--- config.mk ---
export PLATFORM = ihp-sg13g2
export DESIGN_NAME = vrf_access_ctrl_flat
export DESIGN_NICKNAME = d
export VERILOG_FILES = /design/src/rtl/vrf_access_ctrl_if.sv /design/src/rtl/vrf_access_ctrl.sv /design/src/flat_wrapper.sv
export SDC_FILE = /design/constraint.sdc
export NUM_CORES = 1
export LEC_CHECK = 0
export BUFFER_PORTS_ARGS = -buffer_cell sg13g2_buf_4
export CORE_UTILIZATION = 34
export DETAILED_ROUTE_END_ITERATION = 16
export GPL_ROUTABILITY_DRIVEN = 0
export HOLD_SLACK_MARGIN = 0.12
export PLACE_DENSITY_LB_ADDON = 0.1
export SYNTH_ARGS = -nofsm -noshare
export SYNTH_HDL_FRONTEND = slang
export SYNTH_SLANG_ARGS = --single-unit
--- constraint.sdc ---
create_clock -name clk_i -period 1.9 [get_ports clk_i]
set_input_delay 0.19 -clock clk_i [delete_from_list [all_inputs] [get_ports clk_i]]
set_output_delay 0.19 -clock clk_i [all_outputs]
set_load 0.005 [all_outputs]
--- src/rtl/vrf_access_ctrl_if.sv ---
// Signal bundle between vrf_access_ctrl, the issue stage, the VRF and the lane execution unit.
// master = controller side, slave = environment (issue stage / VRF / execution unit) side.
interface vrf_access_ctrl_if #(
    parameter int unsigned DATA_WIDTH = 32,
    parameter int unsigned REG_NUM    = 32,
    parameter int unsigned LANES      = 4
);
    localparam int unsigned ADDR_B = $clog2(REG_NUM);
    localparam int unsigned ELEM_B = $clog2(LANES);

    logic                  instr_valid_i;
    logic                  instr_ready_o;
    logic [ADDR_B-1:0]     vs1_i;
    logic [ADDR_B-1:0]     vs2_i;
    logic [ADDR_B-1:0]     vs3_i;
    logic [ADDR_B-1:0]     vd_i;
    logic                  use_c_i;
    logic [ADDR_B-1:0]     a_addr_o;
    logic [ADDR_B-1:0]     b_addr_o;
    logic [ADDR_B-1:0]     c_addr_o;
    logic [ADDR_B-1:0]     wr_addr_o;
    logic                  is_c_used_o;
    logic                  rd_req_o;
    logic                  rd_op_ready_i;
    logic [ELEM_B-1:0]     rd_elem_cnt_o;
    logic [DATA_WIDTH-1:0] a_rdata_i;
    logic [DATA_WIDTH-1:0] b_rdata_i;
    logic [DATA_WIDTH-1:0] c_rdata_i;
    logic                  ex_valid_o;
    logic                  ex_ready_i;
    logic [DATA_WIDTH-1:0] ex_a_o;
    logic [DATA_WIDTH-1:0] ex_b_o;
    logic [DATA_WIDTH-1:0] ex_c_o;
    logic                  res_valid_i;
    logic                  res_ready_o;
    logic [DATA_WIDTH-1:0] res_data_i;
    logic                  wr_req_o;
    logic                  wr_en_o;
    logic [ELEM_B-1:0]     wr_elem_cnt_o;
    logic [DATA_WIDTH-1:0] wdata_o;
    logic                  wr_ready_o;

    modport master (
        input  instr_valid_i, vs1_i, vs2_i, vs3_i, vd_i, use_c_i, rd_op_ready_i,
               a_rdata_i, b_rdata_i, c_rdata_i, ex_ready_i, res_valid_i, res_data_i,
        output instr_ready_o, a_addr_o, b_addr_o, c_addr_o, wr_addr_o, is_c_used_o, rd_req_o,
               rd_elem_cnt_o, ex_valid_o, ex_a_o, ex_b_o, ex_c_o, res_ready_o, wr_req_o,
               wr_en_o, wr_elem_cnt_o, wdata_o, wr_ready_o
    );

    modport slave (
        output instr_valid_i, vs1_i, vs2_i, vs3_i, vd_i, use_c_i, rd_op_ready_i,
               a_rdata_i, b_rdata_i, c_rdata_i, ex_ready_i, res_valid_i, res_data_i,
        input  instr_ready_o, a_addr_o, b_addr_o, c_addr_o, wr_addr_o, is_c_used_o, rd_req_o,
               rd_elem_cnt_o, ex_valid_o, ex_a_o, ex_b_o, ex_c_o, res_ready_o, wr_req_o,
               wr_en_o, wr_elem_cnt_o, wdata_o, wr_ready_o
    );
endinterface

--- src/rtl/vrf_access_ctrl.sv ---
// VRF operand/writeback initiator: reads one instruction's operands, streams element tuples to
// the lane execution unit and writes the returned results into vd. One instruction in flight.
module vrf_access_ctrl #(
    parameter int unsigned DATA_WIDTH = 32,
    parameter int unsigned REG_NUM    = 32,
    parameter int unsigned LANES      = 4
) (
    input  logic              clk_i,
    input  logic              resetn_i,
    vrf_access_ctrl_if.master bus
);
    localparam int unsigned ADDR_B = $clog2(REG_NUM);
    localparam int unsigned ELEM_B = $clog2(LANES);

    typedef logic [ELEM_B:0] cnt_t;
    localparam cnt_t LANES_CNT = cnt_t'(LANES);
    localparam cnt_t LAST_CNT  = cnt_t'(LANES - 1);

    typedef enum logic [1:0] {StIdle, StFetch, StWaitRd, StExec} state_e;

    state_e            r_state, w_state_nxt;
    logic [ADDR_B-1:0] r_a_addr, r_b_addr, r_c_addr, r_wr_addr;
    logic              r_use_c;
    cnt_t              r_rd_cnt, r_wr_cnt;
    logic              r_wr_armed;

    logic w_exec, w_accept, w_rd_fire, w_wr_last;

    assign w_exec    = (r_state == StExec);
    assign w_accept  = bus.instr_valid_i && bus.instr_ready_o;
    assign w_rd_fire = bus.ex_valid_o && bus.ex_ready_i;
    assign w_wr_last = bus.wr_ready_o;

    always_ff @(posedge clk_i or negedge resetn_i) begin
        if (!resetn_i) begin
            r_state <= StIdle;
        end else begin
            r_state <= w_state_nxt;
        end
    end

    // rd_op_ready_i is high while the VRF sits idle, so it only counts once in WAIT_RD.
    always_comb begin
        w_state_nxt = r_state;
        unique case (r_state)
            StIdle:   if (bus.instr_valid_i) w_state_nxt = StFetch;
            StFetch:  w_state_nxt = StWaitRd;
            StWaitRd: if (bus.rd_op_ready_i) w_state_nxt = StExec;
            StExec:   if (w_wr_last) w_state_nxt = StIdle;
            default:  w_state_nxt = StIdle;
        endcase
    end

    always_ff @(posedge clk_i or negedge resetn_i) begin
        if (!resetn_i) begin
            r_a_addr   <= '0;
            r_b_addr   <= '0;
            r_c_addr   <= '0;
            r_wr_addr  <= '0;
            r_use_c    <= 1'b0;
            r_rd_cnt   <= '0;
            r_wr_cnt   <= '0;
            r_wr_armed <= 1'b0;
        end else begin
            if (w_accept) begin
                r_a_addr  <= bus.vs1_i;
                r_b_addr  <= bus.vs2_i;
                r_c_addr  <= bus.vs3_i;
                r_wr_addr <= bus.vd_i;
                r_use_c   <= bus.use_c_i;
            end
            if (w_wr_last) begin
                r_rd_cnt   <= '0;
                r_wr_cnt   <= '0;
                r_wr_armed <= 1'b0;
            end else begin
                if (w_rd_fire) r_rd_cnt <= r_rd_cnt + cnt_t'(1);
                if (bus.wr_en_o) r_wr_cnt <= r_wr_cnt + cnt_t'(1);
                if (bus.wr_req_o) r_wr_armed <= 1'b1;
            end
        end
    end

    assign bus.instr_ready_o = (r_state == StIdle);
    assign bus.rd_req_o      = (r_state == StFetch);
    assign bus.a_addr_o      = r_a_addr;
    assign bus.b_addr_o      = r_b_addr;
    assign bus.c_addr_o      = r_c_addr;
    assign bus.wr_addr_o     = r_wr_addr;
    assign bus.is_c_used_o   = r_use_c;

    assign bus.rd_elem_cnt_o = r_rd_cnt[ELEM_B-1:0];
    assign bus.ex_valid_o    = w_exec && (r_rd_cnt < LANES_CNT);
    assign bus.ex_a_o        = bus.a_rdata_i;
    assign bus.ex_b_o        = bus.b_rdata_i;
    assign bus.ex_c_o        = r_use_c ? bus.c_rdata_i : {DATA_WIDTH{1'b0}};

    // Results are held off during the wr_req_o cycle until the VRF write session is open.
    assign bus.wr_req_o      = w_exec && !r_wr_armed;
    assign bus.res_ready_o   = w_exec && r_wr_armed;
    assign bus.wr_en_o       = bus.res_valid_i && bus.res_ready_o;
    assign bus.wr_elem_cnt_o = r_wr_cnt[ELEM_B-1:0];
    assign bus.wdata_o       = bus.res_data_i;
    assign bus.wr_ready_o    = bus.wr_en_o && (r_wr_cnt == LAST_CNT);

    a_wr_behind_rd: assert property (@(posedge clk_i) disable iff (!resetn_i)
        r_wr_cnt <= r_rd_cnt);
endmodule

--- src/flat_wrapper.sv ---
// flat-port wrapper written by rule: the top's interface ports become plain ports
module vrf_access_ctrl_flat 
#(
    parameter int unsigned DATA_WIDTH = 32,
    parameter int unsigned REG_NUM    = 32,
    parameter int unsigned LANES      = 4
)
  (clk_i, resetn_i, bus_instr_valid_i, bus_vs1_i, bus_vs2_i, bus_vs3_i, bus_vd_i, bus_use_c_i, bus_rd_op_ready_i, bus_a_rdata_i, bus_b_rdata_i, bus_c_rdata_i, bus_ex_ready_i, bus_res_valid_i, bus_res_data_i, bus_instr_ready_o, bus_a_addr_o, bus_b_addr_o, bus_c_addr_o, bus_wr_addr_o, bus_is_c_used_o, bus_rd_req_o, bus_rd_elem_cnt_o, bus_ex_valid_o, bus_ex_a_o, bus_ex_b_o, bus_ex_c_o, bus_res_ready_o, bus_wr_req_o, bus_wr_en_o, bus_wr_elem_cnt_o, bus_wdata_o, bus_wr_ready_o);
  vrf_access_ctrl_if #(.DATA_WIDTH(DATA_WIDTH), .REG_NUM(REG_NUM), .LANES(LANES)) bus_i ();
  input  logic clk_i;
  input  logic resetn_i;
  input wire logic [$bits(bus_i.instr_valid_i)-1:0] bus_instr_valid_i;
  input wire logic [$bits(bus_i.vs1_i)-1:0] bus_vs1_i;
  input wire logic [$bits(bus_i.vs2_i)-1:0] bus_vs2_i;
  input wire logic [$bits(bus_i.vs3_i)-1:0] bus_vs3_i;
  input wire logic [$bits(bus_i.vd_i)-1:0] bus_vd_i;
  input wire logic [$bits(bus_i.use_c_i)-1:0] bus_use_c_i;
  input wire logic [$bits(bus_i.rd_op_ready_i)-1:0] bus_rd_op_ready_i;
  input wire logic [$bits(bus_i.a_rdata_i)-1:0] bus_a_rdata_i;
  input wire logic [$bits(bus_i.b_rdata_i)-1:0] bus_b_rdata_i;
  input wire logic [$bits(bus_i.c_rdata_i)-1:0] bus_c_rdata_i;
  input wire logic [$bits(bus_i.ex_ready_i)-1:0] bus_ex_ready_i;
  input wire logic [$bits(bus_i.res_valid_i)-1:0] bus_res_valid_i;
  input wire logic [$bits(bus_i.res_data_i)-1:0] bus_res_data_i;
  output wire logic [$bits(bus_i.instr_ready_o)-1:0] bus_instr_ready_o;
  output wire logic [$bits(bus_i.a_addr_o)-1:0] bus_a_addr_o;
  output wire logic [$bits(bus_i.b_addr_o)-1:0] bus_b_addr_o;
  output wire logic [$bits(bus_i.c_addr_o)-1:0] bus_c_addr_o;
  output wire logic [$bits(bus_i.wr_addr_o)-1:0] bus_wr_addr_o;
  output wire logic [$bits(bus_i.is_c_used_o)-1:0] bus_is_c_used_o;
  output wire logic [$bits(bus_i.rd_req_o)-1:0] bus_rd_req_o;
  output wire logic [$bits(bus_i.rd_elem_cnt_o)-1:0] bus_rd_elem_cnt_o;
  output wire logic [$bits(bus_i.ex_valid_o)-1:0] bus_ex_valid_o;
  output wire logic [$bits(bus_i.ex_a_o)-1:0] bus_ex_a_o;
  output wire logic [$bits(bus_i.ex_b_o)-1:0] bus_ex_b_o;
  output wire logic [$bits(bus_i.ex_c_o)-1:0] bus_ex_c_o;
  output wire logic [$bits(bus_i.res_ready_o)-1:0] bus_res_ready_o;
  output wire logic [$bits(bus_i.wr_req_o)-1:0] bus_wr_req_o;
  output wire logic [$bits(bus_i.wr_en_o)-1:0] bus_wr_en_o;
  output wire logic [$bits(bus_i.wr_elem_cnt_o)-1:0] bus_wr_elem_cnt_o;
  output wire logic [$bits(bus_i.wdata_o)-1:0] bus_wdata_o;
  output wire logic [$bits(bus_i.wr_ready_o)-1:0] bus_wr_ready_o;
  assign bus_i.instr_valid_i = bus_instr_valid_i;
  assign bus_i.vs1_i = bus_vs1_i;
  assign bus_i.vs2_i = bus_vs2_i;
  assign bus_i.vs3_i = bus_vs3_i;
  assign bus_i.vd_i = bus_vd_i;
  assign bus_i.use_c_i = bus_use_c_i;
  assign bus_i.rd_op_ready_i = bus_rd_op_ready_i;
  assign bus_i.a_rdata_i = bus_a_rdata_i;
  assign bus_i.b_rdata_i = bus_b_rdata_i;
  assign bus_i.c_rdata_i = bus_c_rdata_i;
  assign bus_i.ex_ready_i = bus_ex_ready_i;
  assign bus_i.res_valid_i = bus_res_valid_i;
  assign bus_i.res_data_i = bus_res_data_i;
  assign bus_instr_ready_o = bus_i.instr_ready_o;
  assign bus_a_addr_o = bus_i.a_addr_o;
  assign bus_b_addr_o = bus_i.b_addr_o;
  assign bus_c_addr_o = bus_i.c_addr_o;
  assign bus_wr_addr_o = bus_i.wr_addr_o;
  assign bus_is_c_used_o = bus_i.is_c_used_o;
  assign bus_rd_req_o = bus_i.rd_req_o;
  assign bus_rd_elem_cnt_o = bus_i.rd_elem_cnt_o;
  assign bus_ex_valid_o = bus_i.ex_valid_o;
  assign bus_ex_a_o = bus_i.ex_a_o;
  assign bus_ex_b_o = bus_i.ex_b_o;
  assign bus_ex_c_o = bus_i.ex_c_o;
  assign bus_res_ready_o = bus_i.res_ready_o;
  assign bus_wr_req_o = bus_i.wr_req_o;
  assign bus_wr_en_o = bus_i.wr_en_o;
  assign bus_wr_elem_cnt_o = bus_i.wr_elem_cnt_o;
  assign bus_wdata_o = bus_i.wdata_o;
  assign bus_wr_ready_o = bus_i.wr_ready_o;
  vrf_access_ctrl #(.DATA_WIDTH(DATA_WIDTH), .REG_NUM(REG_NUM), .LANES(LANES)) u_core (.clk_i(clk_i), .resetn_i(resetn_i), .bus(bus_i));
endmodule
==> results.cfg, run 1 <==
[outcome]
status = finished, final reports clean

[timing]
finalCritPeriodShare_pct = 71.90
slew_headroom_pct = 89.34
fin_tns_setup_ns = 0
rsz0062_at_grt = no
fin_skew_ns = 0.001696
setup_slack_ns = 0.5338
finalSetupViolations = 0
drv_fanout = 0
drv_slew = 0
finalHoldViolations = 0
fmax_ghz = 0.7320
worst_pin_slew_ns = 0.2672
fin_crit_ns = 1.366

[global_route]
grt_busiest_layer = Metal2
grt_pass1_vias = 1605
use_metal2_pct = 12.62
use_metal3_pct = 11.97
gr-usage-all-layers_pct = 6.419
grtUsagemetal4_pct = 1.232
grt_max_degree = 9
antenna_found_initial = 0
grt_overflow = 0
grt_pass1_wl_um = 11740

[logic_synthesis]
synth_area_sq_um = 3239
synth_top_area_share_pct = 45.38
synth_cells = 223
netlist_top_cells_count = buf_1, and2_1, dfrbpq_1
yosysMostFrequentCell = buf_1
synth_area_leader_cell = dfrbpq_1
ys_types = 19
synth_area_per_cell_sq_um = 14.52
ys.flop_type = dfrbpq_1
ys_seq_area_share_pct = 45.38
yosysWarnings = 1
ys_ff_latch = 30
synth_nets = 378
yosys-top-cells-area = dfrbpq_1, buf_1, mux2_1

[routing]
dr.pass1.iters = 4
routed_wl_um = 8360
vias = 1414
drt_iter0_markers = 46
drcViolationCount = 0
ant_nets = 0
wl_per_cell_um = 32.03
via_per_inst = 5.418

[setup_path]
reg2reg_depth = 4
ff2ff_setup_slack_ns = 0.82
crit_path_end_kind = output port
crit_type = reg2out
critPathMaxStageDelay_ns = 0.29
cp-start-kind = flip-flop
regToRegEndpoint = u_core.bus.a_addr_o[1]
required_ns = 1.71
cp_slowest_cell = nor3_2
cp_max_fo = 7
rr_startpoint = u_core.r_state[1]
crit_chain = nand4_1, nor3_2, buf_4
cp.arrival_ns = 1.18

[floorplan]
fp.dieW_um = 132.6
core_area_sq_um = 9163
start_util_pct = 35.35
rows = 25
ioPinCount = 315
die_y_um = 132.6
taps = 0
dieArea_sq_um = 17580

[finish]
area_growth_pct = 37.31
fin_nets = 416
drive_gt1_share_pct = 50.96
n_fill_cell = 543
finalNonFillerCells = 261
final_util_pct = 48.53
n_antenna_cell = 0
regArea_sq_um = 1470
multi_input_area_sq_um = 968.9

[cts]
cts-htree-levels = 3
cts_tree = built
postCtsHoldBufs = 0
clock-sinks = 30
clk_path_buf_depth = 2
clk_latency_ns = 0.22
root_buffer = buf_4
cts_buffers = 9
post_cts_resized = 0
clk_pin_slew_ns = 0.04
cts_setup_buffers = 0

[place]
dp_hpwl_um = 7188
dpl.cell_count = 250
pre_cts_slack_ns = 0.7399
portBuffers = 122

[power_and_ir_drop]
leakagePower_nw = 335.9
power.density_nw_per_um2 = 611.4
irDropWorstVdd_uv = 10530

[min_path]
worstHoldStart = bus_vs3_i[1]
hold_depth = 2
worstHoldEndpoint = u_core.bus.c_addr_o[1]
hold_class = in2reg

[flow_run]
drv_cap = 0
logic make-up after synthesis:
| group | synth area share [%] |
|---|---|
| DFF | 45.38 |
| AOI/OAI and AO/OA | 1.961 |
| muxes | 11.76 |
| buffers and inverters | 24.71 |
| xor gates and xnor gates | 0.8964 |
| and+or+nand+nor | 15.29 |
worst max-delay path: cells and delay by family (launching register included):
kind                   cells  cell delay, ns
buffers and inverters      1            0.17
flip-flops                 1            0.23
AND/OR/NAND/NOR            2            0.55
cell type report:
| type | instances | area share, % |
|---|---|---|
| Clock inverter | 2 | 0.2448 |
| Multi-Input combinational cell | 84 | 21.79 |
| Clock buffer | 9 | 2.938 |
| Sequential cell | 30 | 33.05 |
| Inverter | 3 | 0.3672 |
| Timing Repair Buffer | 133 | 41.62 |
layer usage:
metal / up-vias / wire, um
Metal1: 706 / -
Metal4: 0 / 282
Metal5: - / 0
Metal2: 648 / 3480
Metal3: 60 / 4597
sequential cells by signal, indices dropped and copies added, names as in the netlist:
signal	cells
u_core.bus.wr_addr_o	5
u_core.bus.a_addr_o	5
u_core.r_wr_armed	1
u_core.r_wr_cnt	3
u_core.bus.b_addr_o	5
u_core.bus.is_c_used_o	1
u_core.r_state	2
u_core.r_rd_cnt	3
u_core.bus.c_addr_o	5
power by group:
group	switching, W	internal, W	total, W
clock network	0.000145	0.000176	0.000321
registers	0.000128	0.00124	0.00137
logic	0.000334	0.000696	0.00103
total	0.000608	0.00211	0.00272
how the worst max path moves through the flow:
stage | start | end | slack (ns) | cells after the start
detailed placement | bus_res_valid_i | bus_wr_ready_o | 0.74 | 4
CTS | u_core.r_state[0] | bus_wr_ready_o | 0.51 | 3
finish | u_core.r_state[0] | bus_wr_ready_o | 0.53 | 3
global placement | bus_res_valid_i | bus_wr_ready_o | 0.78 | 4
global route | u_core.r_state[0] | bus_wr_ready_o | 0.38 | 3
floorplan | u_core.r_state[0] | u_core.r_state[0] | 1.04 | 3
layout by cell type, fill, tap and decap left out:
cell      count
nand4_1       2
nand2_2       1
o21ai_1       3
nor4_1        1
inv_1         5
and4_1        1
buf_4       131
nor3_2        1
nand2_1       3
mux2_1       21
xnor2_1       2
and2_1       33
nand2b_1      1
nor2b_1       3
nor2_1        7
nand3b_1      1
a21oi_1       4
dfrbpq_1     30
buf_1        11
stage by stage:
step,hold slack [ns],cell area [sq um],power (W)
after detailed placement,0.2835,4306,0.002435
after global routing,0.1370,4447,0.002883
after global placement,0.2890,4306,0.002433
after floorplan,0.2678,3239,0.001764
final,0.1618,4447,0.002719
after CTS,0.1480,4447,0.002765
No activity file was read; power rests on OpenSTA's default activity.
==> inputs of run 2 (changes only) <==
--- a/config.mk
+++ b/config.mk
@@ -6,7 +6,7 @@
 export NUM_CORES = 1
 export LEC_CHECK = 0
 export BUFFER_PORTS_ARGS = -buffer_cell sg13g2_buf_4
-export CORE_UTILIZATION = 34
+export CORE_UTILIZATION = 29
 export DETAILED_ROUTE_END_ITERATION = 16
 export GPL_ROUTABILITY_DRIVEN = 0
 export HOLD_SLACK_MARGIN = 0.12
==> constraint.sdc (replaced) <==
create_clock -name clk_i -period 1.23 [get_ports clk_i]
set_input_delay 0.123 -clock clk_i [delete_from_list [all_inputs] [get_ports clk_i]]
set_output_delay 0.123 -clock clk_i [all_outputs]
set_load 0.005 [all_outputs]
==> run 2 against run 1 <==
Compared with the run above: clock power grew 56%; critical path depth unchanged; global-route usage shrank 0.47 points; routed wire length up 6.9%; first-iteration DRC count is 46% lower; register-to-register slack got worse by 0.59 ns; clock skew grew 0.00060 ns; sequential share of layout area shrank 2.9 points; combinational power is 62% higher; largest cell class unchanged.
==> results.cfg, run 2 (same netlist as run 1, synthesis figures left out) <==
[floorplan]
fp.dieW_um = 140.7
ioPinCount = 315
die_y_um = 140.7
taps = 0
dieArea_sq_um = 19790
core_area_sq_um = 10730
start_util_pct = 30.19
rows = 27

[timing]
fmax_ghz = 0.9298
slew_headroom_pct = 90.76
fin_tns_setup_ns = 0
drv_slew = 0
finalHoldViolations = 0
finalSetupViolations = 0
fin_crit_ns = 1.076
rsz0062_at_grt = no
hold-worst-slack_ns = 0.1807
finalCritPeriodShare_pct = 87.44
drv_fanout = 0
fin_skew_ns = 0.002300
worst_pin_slew_ns = 0.2317

[routing]
metal3_length_um = 4754
wl_per_cell_um = 30.73
dr.pass1.iters = 4
vias = 1455
wl_metal4_um = 315
via_per_inst = 5.000
ant_nets = 0
routed_wl_um = 8941
drt_iter0_markers = 25
drcViolationCount = 0
wl_metal2_um = 3869

[cts]
root_buffer = buf_4
cts_tree = built
clk_pin_slew_ns = 0.04
clk_path_buf_depth = 2
cts_buffers = 9
post_cts_resized = 0
clk_latency_ns = 0.21
clock-sinks = 30
cts-htree-levels = 3

[setup_path]
rr_startpoint = u_core.r_state[1]
regToRegEndpoint = u_core.bus.c_addr_o[1]
reg2reg_depth = 4
crit_path_end_kind = output port
cp-start-kind = flip-flop
required_ns = 1.11
ff2ff_setup_slack_ns = 0.23
crit_type = reg2out
critPathMaxStageDelay_ns = 0.23
cp_slowest_cell = dfrbpq_1
crit_chain = nand4_1, nor3_2, buf_4
cp.arrival_ns = 0.95
cp_max_fo = 6

[min_path]
worstHoldStart = bus_ex_ready_i
worstHoldEndpoint = u_core.r_rd_cnt[0]
hold_class = in2reg
hold_depth = 4

[global_route]
use_metal2_pct = 12.05
grt_max_degree = 9
grt_pass1_wl_um = 12330
grtUsagemetal4_pct = 1.227
grt_overflow = 0
grt_pass1_vias = 1616
grt_busiest_layer = Metal2
use_metal3_pct = 10.74
gr-usage-all-layers_pct = 5.946
antenna_found_initial = 0

[finish]
multi_input_area_sq_um = 968.9
n_fill_cell = 651
final_cell_mix = buf_4, and2_1, dfrbpq_1
drive_gt1_share_pct = 45.70
n_antenna_cell = 0
regArea_sq_um = 1470
final_util_pct = 45.51
fin_nets = 446
layout_commonest_cell = buf_4
area_growth_pct = 50.76

[outcome]
status = finished, final reports clean

[power_and_ir_drop]
irDropWorstVdd_uv = 6768
leakagePower_nw = 411.1
power.density_nw_per_um2 = 876.2
total_power_w = 0.004278

[flow_run]
drv_cap = 0

[place]
portBuffers = 122
dp_hpwl_um = 7503
[run 2: worst max-delay path, delay by kind of cell, from the launching register on]
family	cells	cell delay, ns
AND/OR/NAND/NOR	2	0.35
flip-flops	1	0.23
buffers and inverters	1	0.15
[run 2: layer usage]
metal / vias up / part of all wire, %
Metal1: 771 / -
Metal2: 646 / 43
Metal3: 36 / 53
Metal4: 2 / 3.5
Metal5: - / 0.011
[run 2: layout make-up]
class	instances	share of cell area (%)
multi-input cells	84	19.84
clock inverters	2	0.2230
repair buffers	163	46.82
flip-flops and latches	30	30.10
clock buffers	9	2.676
inverters	3	0.3344
[run 2: worst max-delay path by stage]
stage,startpoint,to,slack [ns],depth (start not counted)
after floorplan,u_core.r_state[0],u_core.r_state[0],0.37,3
after global placement,u_core.r_state[1],u_core.bus.wr_addr_o[1],0.26,4
after detailed placement,u_core.r_state[1],u_core.bus.c_addr_o[1],0.21,4
after CTS,u_core.r_state[0],bus_wr_ready_o,0.02,3
after global routing,u_core.r_state[0],bus_wr_ready_o,0.04,3
final,u_core.r_state[0],bus_wr_ready_o,0.15,3
[run 2: timing repair]
action,4_1_cts,5_1_grt
setup endpoints to repair,0,1
endpoints found under the hold margin,24,0
hold buffers,24,0
setup buffers,0,4
[run 2: metrics by stage]
step,setup WS [ns],cell area (sq um),std cells
2_1_floorplan,0.3703,3239,223
3_5_place_dp,0.2119,4320,252
3_3_place_gp,0.2578,4320,252
6_report,0.1545,4883,291
5_1_grt,0.03958,4883,291
4_1_cts,0.01744,4854,287
[run 2: report_power, final]
group          switching (W)  total (W)  internal [W]
sequential          0.000196    0.00211       0.00191
combinational       0.000535    0.00167       0.00113
clock               0.000230   0.000502      0.000272
==> inputs of run 3 (changes only) <==
--- a/config.mk
+++ b/config.mk
@@ -6,6 +6,7 @@
 export NUM_CORES = 1
 export LEC_CHECK = 0
 export BUFFER_PORTS_ARGS = -buffer_cell sg13g2_buf_4
+export CORE_ASPECT_RATIO = 0.7
 export CORE_UTILIZATION = 29
 export DETAILED_ROUTE_END_ITERATION = 16
 export GPL_ROUTABILITY_DRIVEN = 0
==> constraint.sdc (replaced) <==
create_clock -name clk_i -period 0.9 [get_ports clk_i]
set_input_delay 0.09 -clock clk_i [delete_from_list [all_inputs] [get_ports clk_i]]
set_output_delay 0.09 -clock clk_i [all_outputs]
set_load 0.005 [all_outputs]
==> run 3 against run 2 <==
Compared with the run above: the flow now finishes with violations (negative setup slack); count of clock-buffer cells in the layout is the same; worst hold slack lost 0.038 ns; die area grew 0.59%; non-clock buffer count grew 10.
==> results.cfg, run 3 (same netlist as run 1, synthesis figures left out) <==
[finish]
n_antenna_cell = 0
area_growth_pct = 60.39
final_cell_mix = buf_4, and2_1, dfrbpq_1
final_util_pct = 47.51
layout_commonest_cell = buf_4
fin_nets = 456
finalNonFillerCells = 301
drive_gt1_share_pct = 53.82

[outcome]
violations = negative setup slack
status = finished with violations

[floorplan]
core_area_sq_um = 10930
dieArea_sq_um = 19910
die_y_um = 123.4
rows = 23
taps = 0
ioPinCount = 315
fp.dieW_um = 161.3
start_util_pct = 29.62

[setup_path]
critPathMaxStageDelay_ns = 0.19
cp.arrival_ns = 0.85
critPathTopFamily = simple AND/OR/NAND/NOR gates
crit_chain = nand4_1, nor3_2, buf_8, buf_8
required_ns = 0.81
cpMostUsedCell = buf_8
path_buf_inv = 2
crit_path_end_kind = output port
cp_max_fo = 2
crit_type = reg2out
cp-start-kind = flip-flop
cp_slowest_cell = dfrbpq_2

[power_and_ir_drop]
irDropWorstVdd_uv = 13060
total_power_w = 0.006334
leakagePower_nw = 418.8
power.density_nw_per_um2 = 1219

[timing]
slew_headroom_pct = 93.26
drv_fanout = 0
finalSetupViolations = 3
fin_skew_ns = 0.003176
drv_slew = 0
setup_slack_ns = -0.04028
hold-worst-slack_ns = 0.1427
worst_pin_slew_ns = 0.1691
fmax_ghz = 1.064
fin_crit_ns = 0.9403
finalCritPeriodShare_pct = 104.5
rsz0062_at_grt = yes
finalHoldViolations = 0

[global_route]
grt_overflow = 0
gr-usage-all-layers_pct = 6.099
grt_pass1_vias = 1846
antenna_found_initial = 0
grt_max_degree = 9
grt_pass1_wl_um = 13140

[cts]
clock-sinks = 30
root_buffer = buf_4
cts-htree-levels = 3
cts_tree = built
clk_latency_ns = 0.22
clk_path_buf_depth = 2
cts_buffers = 9
clk_pin_slew_ns = 0.04

[routing]
routed_wl_um = 8915
wl_per_cell_um = 29.62
drcViolationCount = 0
via_per_inst = 5.076
drt_iter0_markers = 81
ant_nets = 0
dr.pass1.iters = 4
vias = 1528

[place]
dpl.cell_count = 259
portBuffers = 122
pre_cts_slack_ns = 0.04644
dp_hpwl_um = 7358

[min_path]
hold_class = in2reg

[flow_run]
drv_cap = 0
run 3: cell count changes in the layout (fill, tap and decap cells not counted), sizes merged:
| cell | change |
|---|---|
| buf | +11 |
| dlygate4sd3 | -1 |
run 3: area by class of cell:
cell class / count / area, sq um
Sequential cell: 30 / 1479
Multi-Input combinational cell: 84 / 994.3
Timing Repair Buffer: 173 / 2558
Fill cell: 627 / 5739
Clock inverter: 2 / 10.89
Clock buffer: 9 / 130.6
Inverter: 3 / 21.77
run 3: final timing paths:
path	from	to	slack, ns	cells after the start
setup reg to reg	u_core.r_state[0]	u_core.r_rd_cnt[1]	0	5
hold / removal	bus_instr_valid_i	u_core.bus.a_addr_o[4]	0.14	3
min in group asynchronous	resetn_i	u_core.bus.a_addr_o[4]	0.46	2
setup / recovery	u_core.r_state[0]	bus_wr_ready_o	-0.04	4
hold reg to reg	u_core.r_wr_cnt[2]	u_core.r_wr_cnt[2]	0.28	1
max in group asynchronous	resetn_i	u_core.r_rd_cnt[1]	0.20	3
run 3: worst register-to-register path, stage by stage (launching register included):
cell,delay [ns]
dfrbpq_2,0.19
nand4_1,0.16
nor3_2,0.12
buf_8,0.10
buf_1,0.13
nor4_1,0.08
run 3: timing repair:
item	4_1_cts	5_1_grt
endpoints found under the setup margin	34	61
gates resized for setup	11	33
hold endpoints to repair	24	0
pin swaps	2	7
hold buffers	23	0
setup buffers	4	5
run 3: per-stage QoR:
step | cell area [sq um] | TNS (ns)
floorplan | 3239 | 0
global placement | 4393 | 0
detailed placement | 4393 | 0
CTS | 4975 | -0.3575
global route | 5195 | -1.890
finish | 5195 | -0.04680
run 3: per-layer routing:
layer	vias up	track usage, %	routed length, um
Metal5	-	0	3
Metal4	4	1.158	236
Metal3	58	9.818	3912
Metal2	670	14.03	4761
Metal1	796	-	-
run 3: power breakdown:
| group | switching, W | total (W) | internal (W) |
|---|---|---|---|
| registers | 0.000282 | 0.00292 | 0.00264 |
| logic | 0.000823 | 0.00274 | 0.00192 |
| clock network | 0.000301 | 0.000672 | 0.000371 |
| total | 0.00141 | 0.00633 | 0.00493 |
